File: config.mk
export PLATFORM = asap7
export DESIGN_NAME = key_entry_buffer
export DESIGN_NICKNAME = d
export VERILOG_FILES = /design/src/rtl/key_entry_buffer.sv
export SDC_FILE = /design/constraint.sdc
export NUM_CORES = 1
export LEC_CHECK = 0
export CORE_ASPECT_RATIO = 0.9
export CORE_MARGIN = 1
export CORE_UTILIZATION = 64
export CORNER = BC
export CTS_BUF_LIST = BUFx16f_ASAP7_75t_R
export DETAILED_ROUTE_END_ITERATION = 7
export DONT_BUFFER_PORTS = 1
export PLACE_DENSITY = 0.93
export SYNTH_ARGS = -nofsm -noshare
export SYNTH_HDL_FRONTEND = slang
export SYNTH_SLANG_ARGS = --single-unit
File: constraint.sdc
# times in ps, capacitances in fF
create_clock -name clk -period 314 [get_ports clk]
set_input_delay 15.7 -clock clk [delete_from_list [all_inputs] [get_ports clk]]
set_output_delay 15.7 -clock clk [all_outputs]
set_load 2 [all_outputs]
File: src/rtl/key_entry_buffer.sv
// Debounced keypad front end: builds a BCD entry and commits it over valid/ready.
// Optional auto-repeat of held digit keys is enabled by defining KEY_REPEAT_EN.
module key_entry_buffer #(
    parameter int unsigned DEBOUNCE_SCANS = 4,
    parameter int unsigned DIGITS         = 4,
    parameter int unsigned REPEAT_SCANS   = 32
) (
    input  logic                clk,
    input  logic                rst,
    input  logic [15:0]         key,
    input  logic                tc,
    output logic                code_valid,
    output logic [3:0]          code,
    output logic [4*DIGITS-1:0] entry,
    output logic [3:0]          count,
    output logic                err,
    output logic [4*DIGITS-1:0] value,
    output logic                value_valid,
    input  logic                value_ready
);
    localparam logic [3:0]  LP_DB  = 4'(DEBOUNCE_SCANS);
    localparam logic [3:0]  LP_DIG = 4'(DIGITS);
    // Nibble k holds the code of key bit k.
    localparam logic [63:0] LP_MAP = 64'hDF0E_C987_B654_A321;

    if (DEBOUNCE_SCANS < 2 || DEBOUNCE_SCANS > 15 || DIGITS < 1 || DIGITS > 8 ||
        REPEAT_SCANS < 4) begin : g_bad_param
        $error("key_entry_buffer: parameter out of range");
    end

    typedef enum logic {S_IDLE, S_HELD} state_t;
    state_t r_state, w_state_nx;

    logic                r_armed;
    logic [15:0]         r_prev;
    logic [3:0]          r_stable, w_stable_nx;
    logic                w_tc, w_accept, w_onehot;
    logic [3:0]          w_map_code;
    logic                w_fire;
    logic [3:0]          w_fire_code;
    logic                r_code_valid, r_err, r_value_valid;
    logic [3:0]          r_code, r_count;
    logic [4*DIGITS-1:0] r_entry, r_value;
    logic [4*DIGITS+3:0] w_cat;

    assign w_tc     = tc & r_armed;
    assign w_onehot = (key != '0) && ((key & (key - 16'd1)) == '0);

    always_comb begin
        w_map_code = '0;
        for (int unsigned i = 0; i < 16; i++) begin
            if (key[i]) w_map_code = LP_MAP[4*i +: 4];
        end
    end

    always_comb begin
        if (key != r_prev)          w_stable_nx = 4'd1;
        else if (r_stable == 4'hF)  w_stable_nx = 4'hF;
        else                        w_stable_nx = r_stable + 4'd1;
    end

    // Acceptance fires only on the scan where the run first reaches the threshold.
    assign w_accept = w_tc && (w_stable_nx == LP_DB) && (r_stable != LP_DB);

`ifdef KEY_REPEAT_EN
    localparam logic [15:0] LP_REP_FIRST = 16'(REPEAT_SCANS);
    localparam logic [15:0] LP_REP_NEXT  = 16'(REPEAT_SCANS / 4);

    logic        r_rep_on, r_rep_first;
    logic [15:0] r_rep_cnt, w_rep_cnt_nx;
    logic [3:0]  r_held_code;
    logic        w_rep_fire;

    assign w_rep_cnt_nx = r_rep_cnt + 16'd1;
    assign w_rep_fire   = w_tc && r_rep_on &&
                          (w_rep_cnt_nx == (r_rep_first ? LP_REP_FIRST : LP_REP_NEXT));

    always_ff @(posedge clk or posedge rst) begin
        if (rst) begin
            r_rep_on    <= 1'b0;
            r_rep_first <= 1'b1;
            r_rep_cnt   <= '0;
            r_held_code <= '0;
        end else if (w_tc) begin
            if (w_accept) begin
                r_rep_cnt   <= '0;
                r_rep_first <= 1'b1;
                r_rep_on    <= (r_state == S_IDLE) && w_onehot && (w_map_code <= 4'd9);
                if (r_state == S_IDLE) r_held_code <= w_map_code;
            end else if (w_rep_fire) begin
                r_rep_cnt   <= '0;
                r_rep_first <= 1'b0;
            end else if (r_rep_on) begin
                r_rep_cnt   <= w_rep_cnt_nx;
            end
        end
    end
`endif

    always_ff @(posedge clk or posedge rst) begin
        if (rst) r_state <= S_IDLE;
        else     r_state <= w_state_nx;
    end

    always_comb begin
        w_state_nx  = r_state;
        w_fire      = 1'b0;
        w_fire_code = w_map_code;
        if (w_accept) begin
            case (r_state)
                S_IDLE: if (w_onehot) begin
                    w_state_nx = S_HELD;
                    w_fire     = 1'b1;
                end
                S_HELD: if (!w_onehot) w_state_nx = S_IDLE;
            endcase
        end
`ifdef KEY_REPEAT_EN
        else if (w_rep_fire) begin
            w_fire      = 1'b1;
            w_fire_code = r_held_code;
        end
`endif
    end

    always_ff @(posedge clk or posedge rst) begin
        if (rst) begin
            r_armed  <= 1'b0;
            r_prev   <= '0;
            r_stable <= '0;
        end else begin
            r_armed <= 1'b1;
            if (w_tc) begin
                r_prev   <= key;
                r_stable <= w_stable_nx;
            end
        end
    end

    assign w_cat = {r_entry, w_fire_code};

    always_ff @(posedge clk or posedge rst) begin
        if (rst) begin
            r_code_valid  <= 1'b0;
            r_code        <= '0;
            r_err         <= 1'b0;
            r_entry       <= '0;
            r_count       <= '0;
            r_value       <= '0;
            r_value_valid <= 1'b0;
        end else begin
            r_code_valid <= 1'b0;
            r_err        <= 1'b0;
            if (r_value_valid && value_ready) r_value_valid <= 1'b0;
            if (w_fire) begin
                r_code_valid <= 1'b1;
                r_code       <= w_fire_code;
                if (w_fire_code <= 4'd9) begin
                    if (r_count < LP_DIG) begin
                        r_entry <= w_cat[4*DIGITS-1:0];
                        r_count <= r_count + 4'd1;
                    end else begin
                        r_err <= 1'b1;
                    end
                end else begin
                    case (w_fire_code)
                        4'hA: if (r_count != '0) begin
                            r_entry <= r_entry >> 4;
                            r_count <= r_count - 4'd1;
                        end else begin
                            r_err <= 1'b1;
                        end
                        4'hE: begin
                            r_entry <= '0;
                            r_count <= '0;
                        end
                        4'hF: if (r_count != '0 && (!r_value_valid || value_ready)) begin
                            r_value       <= r_entry;
                            r_value_valid <= 1'b1;
                            r_entry       <= '0;
                            r_count       <= '0;
                        end else begin
                            r_err <= 1'b1;
                        end
                        default: ;
                    endcase
                end
            end
        end
    end

    assign code_valid  = r_code_valid;
    assign code        = r_code;
    assign err         = r_err;
    assign entry       = r_entry;
    assign count       = r_count;
    assign value       = r_value;
    assign value_valid = r_value_valid;
endmodule
==> results of run 1 <==
==> sequential cells by signal, indices dropped and copies added (netlist names) <==
signal and flops:
value_valid 1, entry 16, r_state 1, r_armed 1, r_prev 16, code_valid 1
code 4, value 16, r_stable 4, err 1, count 4
==> where the power goes <==
part	internal (W)	switching [W]	total (W)
clock network	0.000272	0.000157	0.000429
registers	0.000242	0.0000103	0.000252
logic	0.0000654	0.0000595	0.000125
==> metal layers <==
metal | GRT usage, % | part of all wire, %
M7 | 0 | 0
M6 | 0 | 0
M5 | 2.21 | 3.1
M4 | 4.35 | 16
M3 | 23.7 | 49
M2 | 25.9 | 32
==> timing repair <==
item,in CTS,in global routing
hold buffers,34,0
setup buffers,0,0
endpoints found under the hold margin,19,0
==> kinds of logic after synthesis <==
kind of cell	share of synthesized area (%)
adders and majority gates	0.435
DFF	40.8
and+or+nand+nor	23.3
buffers and inverters	8.89
xor gates and xnor gates	4.54
other	0.0725
AOI/OAI and AO/OA	21.9
==> cell type report <==
class | count | area (µm²)
timing repair buffer | 39 | 2.97
sequential | 65 | 24.6
tap | 66 | 1.92
inverter | 62 | 2.73
clock buffer | 9 | 2.89
tie | 66 | 2.89
clock inverter | 7 | 0.569
multi-input combinational | 286 | 30.3
fill | 380 | 22.0
==> critical path, delay by kind of cell (launching register included) <==
| family | cells | cell delay [ps] |
|---|---|---|
| AO/OA/AOI/OAI | 1 | 7 |
| flip-flops | 1 | 46 |
| buffers and inverters | 1 | 21 |
| XOR/XNOR | 1 | 29 |
| AND/OR/NAND/NOR | 6 | 173 |
==> through the flow <==
step	setup slack, ps	std cells	utilization (%)	instance area (µm²)
3_3_place_gp	27.5	550	69.3	63.0
2_1_floorplan	34.1	508	-	63.2
4_1_cts	19.1	600	75.8	68.9
6_report	11.9	600	75.8	68.9
3_5_place_dp	23.4	550	69.3	63.0
5_1_grt	5.67	600	75.8	68.9
==> synth_stat cells (all sizes together) <==
cell type,instances
DFFASRHQN,65
INV,62
OA21,56
NAND2,38
BUF,29
OR3,29
OR4,19
NOR2,16
XOR2,16
AO21,14
AND2,13
AO22,12
AND3,10
OAI21,7
AND4,6
AND5,6
AO32,6
OR5,6
OA211,5
AO221,4
OR2,4
OA22,3
OAI22,3
AOI211,2
AOI21,2
MAJ,2
NAND3,2
OA31,2
AOI22,1
NOR3,1
TIEHI,1
XNOR2,1
==> how the worst max path moves through the flow <==
stage | to | slack [ps] | cells past startpoint
2_1_floorplan | entry[4]$_DFFE_PP0P_ | 34 | 10
3_3_place_gp | entry[12]$_DFFE_PP0P_ | 28 | 9
3_5_place_dp | entry[15]$_DFFE_PP0P_ | 23 | 9
4_1_cts | entry[15]$_DFFE_PP0P_ | 19 | 9
5_1_grt | entry[15]$_DFFE_PP0P_ | 6 | 9
6_report | entry[15]$_DFFE_PP0P_ | 12 | 9
==> results.md, run 1 <==
* Outcome: complete, no violations
* Routed Antenna Nets at 0
* Period minus WS final at 302 ps
* DRC at 0
* Clk sink count at 65
* Worst hold stages at 3
* Starting Density at 66.4%
* Hold EP: r_prev[10]$_DFFE_PP0P_
* Most common cell after layout, fill and taps aside: TIEHIx1
* GRT overflow at 0
* Share of cells above drive strength 1 at 29.6%
* Fmax at 3.31 GHz
* Slew HR at 26.3%
* Most frequent cells in the layout: 66 x TIEHIx1, 65 x DFFASRHQNx1, 61 x INVx1
* # IOs at 63
* Max-Cap Viols at 0
* Num CTS Buffers at 9
* Unique masters post-synth at 37
* Clk root buf: BUFx16f
* Leakage at 38.3 nW
* Synthesized area per cell at 0.136 µm²
* Vias post-DR at 4,580
* Skew final at 3.60 ps
* Clock Latency Late Sink at 37 ps
* Flop-to-flop setup slack at 12 ps
* WL final at 1250 µm
* Yosys reg bits at 65
* DP HPWL at 877 µm
* M3 wire len at 617 µm
* Post-route M2 wirelength at 398 µm
* Critical path peak fanout at 28
* PostCTS Resize Cnt at 0
* Wirelength per Cell at 2.09 µm
* Power, Total at 0.000807 W
* Via/cell ratio at 7.63
* Number of global-route vias before repair at 4,108
* Clk buf depth at 2
* Setup CP Type: flop to flop
* Slowest-stage cell, CP: DFFASRHQNx1
* Largest net degree at the start of global routing at 66
* Die X at 12.2 µm
* Clock Pin Slew Worst Setup and Hold Paths at 9 ps
* Top cells by area, synth: DFFASRHQNx1 41%, OA21x2 9.5%, NAND2x1 5.5%
* Worst reg2reg endpoint: entry[15]$_DFFE_PP0P_
* WP data required at 335 ps
* Antenna cell count at 0
* Total GRT Usage at 11.5%
* R2r worst-path depth at 9
* Area share of the largest cell type after synthesis at 40.8%
* CTS tree: built
* Rows at 33
* Arrival @ worst endpoint at 323 ps
* P per Cell Area at 11,700 mW/mm²
* Min-Delay Startpoint: key[10]
* Worst-Margin Slew at 236 ps
* Worst r2r src: r_prev[10]$_DFFE_PP0P_
* Critical path capture point type: flop
* Slew Limit Fails at 0
* Port bufs at 0
* Die Ht at 11.2 µm
* Slowest cell delay on critical path at 46 ps
* First-pass GRT wire length at 2040 µm
* Nets at 549
* Min Hold Slack at 5.57 ps
* Max rail drop VDD at 5.91 mV
* Critical path startpoint category: flop
* Die area at 137 µm²
* Syn-to-layout area delta at 14.2%
* Syn Inst Count at 443
* Core box area at 90.9 µm²
* Cell taking the most area after synthesis: DFFASRHQNx1
* Crit path from: r_prev[10]$_DFFE_PP0P_
* Final-report hold violation count at 0
* Final setup vio count at 0
* Period Utilization, post-route at 96.2%
* Setup TNS at 0 ps
* Synthesis Warnings at 1
* Max H-tree Level at 3
* Routed wl M4 at 199 µm
* Register area share after synthesis at 40.8%
* GPL Wtd Cong at 0.569
* Mapped cell area at 60.4 µm²
* TritonRoute pass-1 iters at 6
* Ordered cell list for the critical path: XOR2x2 > AND4x1 > AND5x1 > NAND2x1 > OR5x2 > OR4x1 > BUFx6f > OR3x1 > OAI21x1
* DR iter-0 viols at 159
* RSZ-0062 raised after global routing: no
* Hold Crit Class: primary input to flop
Note: power is estimated with default switching activity, not from simulation.
==> run 2: changes to the inputs <==
- SETUP_SLACK_MARGIN: default -> 15.0
==> results.md, run 2 (synthesized netlist as in run 1, its figures left out) <==
* Routed wl M4 at 201 µm (+1.0%)
* Num CTS Buffers at 9 (unchanged)
* # IOs at 63 (unchanged)
* Critical path capture point type: flop
* Total GRT Usage at 11.5% (unchanged)
* Die area at 137 µm² (unchanged)
* DRC at 0 (unchanged)
* Final-report hold violation count at 0 (unchanged)
* Clk root buf: BUFx16f
* WP data required at 335 ps (about the same)
* Via/cell ratio at 7.69 (+0.77%)
* Outcome: complete, no violations
* Clk sink count at 65 (unchanged)
* GRT overflow at 0 (unchanged)
* GPL Wtd Cong at 0.569 (unchanged)
* Worst r2r src: r_prev[10]$_DFFE_PP0P_
* Wirelength per Cell at 2.10 µm (+0.68%)
* Port bufs at 0 (unchanged)
* Post-route M2 wirelength at 399 µm (+0.25%)
* Critical path peak fanout at 28 (unchanged)
* DP HPWL at 877 µm (unchanged)
* Worst-Margin Slew at 247 ps (+11.5 ps)
* Arrival @ worst endpoint at 317 ps (-6 ps)
* Setup TNS at 0 ps (unchanged)
* First-pass GRT wire length at 2040 µm (unchanged)
* Max H-tree Level at 3 (unchanged)
* Worst reg2reg endpoint: entry[15]$_DFFE_PP0P_
* Largest net degree at the start of global routing at 66 (unchanged)
* R2r worst-path depth at 9 (unchanged)
* Slew Limit Fails at 0 (unchanged)
* P per Cell Area at 11,600 mW/mm² (-0.51%)
* Period minus WS final at 296 ps (-5.99 ps)
* Core box area at 90.9 µm² (unchanged)
* CTS tree: built
* Fmax at 3.38 GHz (+2.0%)
* Max-Cap Viols at 0 (unchanged)
* Syn-to-layout area delta at 14.9%
* Die X at 12.2 µm (unchanged)
* Antenna cell count at 0 (unchanged)
* M3 wire len at 627 µm (+1.6%)
* CP Capture Point: entry[15]$_DFFE_PP0P_
* Most common cell after layout, fill and taps aside: TIEHIx1
* Dpl cells at 550 (unchanged)
* WL final at 1270 µm (+1.4%)
* Number of global-route vias before repair at 4,108 (unchanged)
* Die Ht at 11.2 µm (unchanged)
* Clock Pin Slew Worst Setup and Hold Paths at 9 ps (about the same)
* Nets at 553 (+0.73%)
* Critical path startpoint category: flop
* Period Utilization, post-route at 94.3% (-1.9 points)
* Non-filler cells in the finished layout at 604 (+0.67%)
* Clock Latency Late Sink at 37 ps (about the same)
* Flop-to-flop setup slack at 18 ps (+6 ps)
* Slew HR at 22.8% (-3.6 points)
* Final setup vio count at 0 (unchanged)
* Leakage at 39.0 nW (+1.9%)
* Clk buf depth at 2 (unchanged)
* Setup CP Type: flop to flop
* RSZ-0062 raised after global routing: no
* DR iter-0 viols at 150 (-5.7%)
* TritonRoute pass-1 iters at 4 (-2)
* Max rail drop VDD at 5.92 mV (+0.20%)
* Hold Crit Class: primary input to asynchronous set/reset pin
* Vias post-DR at 4,646 (+1.4%)
* Share of cells above drive strength 1 at 30.1% (+0.52 points)
* Rows at 33 (unchanged)
* Most frequent cells in the layout: 66 x TIEHIx1, 65 x DFFASRHQNx1, 61 x INVx1
* Crit path from: r_prev[10]$_DFFE_PP0P_
* Routed Antenna Nets at 0 (unchanged)
* Starting Density at 66.4% (unchanged)
* Skew final at 3.54 ps (-0.0575 ps)
run 2: worst min-delay path by stage:
stage                       from                    end  slack [ps]  depth (start not counted)
after floorplan           key[0]  r_prev[0]$_DFFE_PP0P_          21                          1
after global placement    key[2]  r_prev[2]$_DFFE_PP0P_          21                          1
after detailed placement  key[7]  r_prev[7]$_DFFE_PP0P_          21                          1
after CTS                 key[5]  r_prev[5]$_DFFE_PP0P_           4                          3
after global routing      key[5]  r_prev[5]$_DFFE_PP0P_           5                          3
final                        rst  r_prev[5]$_DFFE_PP0P_           3                          1
run 2: what timing repair did:
| item | CTS | global route |
|---|---|---|
| hold endpoints to repair | 19 | 0 |
| setup buffers | 0 | 4 |
| gates resized for setup | 0 | 1 |
| setup endpoints to repair | 0 | 12 |
| hold buffers | 34 | 0 |
run 2: critical path, stage by stage (launching register included):
cell,delay [ps]
DFFASRHQNx1,46
XOR2x2,29
AND4x1,22
AND5x1,34
NAND2x1,11
OR5x2,43
OR4x1,29
BUFx10,22
OR3x1,28
OAI21x1,7
run 2: where the power goes:
group / switching [W] / internal, W / total, W
Combinational: 0.0000597 / 0.0000661 / 0.000126
Sequential: 0.0000103 / 0.000242 / 0.000252
Clock: 0.000157 / 0.000272 / 0.000429
Total: 0.000227 / 0.000580 / 0.000807
run 2: area by class of cell:
type	count	area (µm²)
Timing Repair Buffer	43	3.38
Multi-Input combinational cell	286	30.3
Tie cell	66	2.89
Inverter	62	2.73
Clock buffer	9	2.89
Clock inverter	7	0.569
Tap cell	66	1.92
Fill cell	378	21.6
Sequential cell	65	24.6
run 2: stage by stage:
step	instance area, µm²	worst slack, ps	utilization (%)	hold WS, ps	total power, W
6_report	69.3	17.9	76.2	3.07	0.000807
5_1_grt	69.3	15.7	76.2	4.51	0.000823
4_1_cts	68.9	19.1	75.8	4.33	0.000805
3_5_place_dp	63.0	23.4	69.3	21.1	0.000363
3_3_place_gp	63.0	27.5	69.3	21.0	0.000361
2_1_floorplan	63.2	34.1	-	20.6	0.000368
run 2: routing by layer:
| metal | up-vias | global-route usage (%) | share of wire, % |
|---|---|---|---|
| M4 | 68 | 4.35 | 16 |
| M1 | 1648 | - | - |
| M6 | 0 | 0 | 0 |
| M5 | 0 | 2.21 | 3.3 |
| M7 | - | 0 | 0 |
| M2 | 2481 | 25.9 | 31 |
| M3 | 449 | 23.7 | 49 |
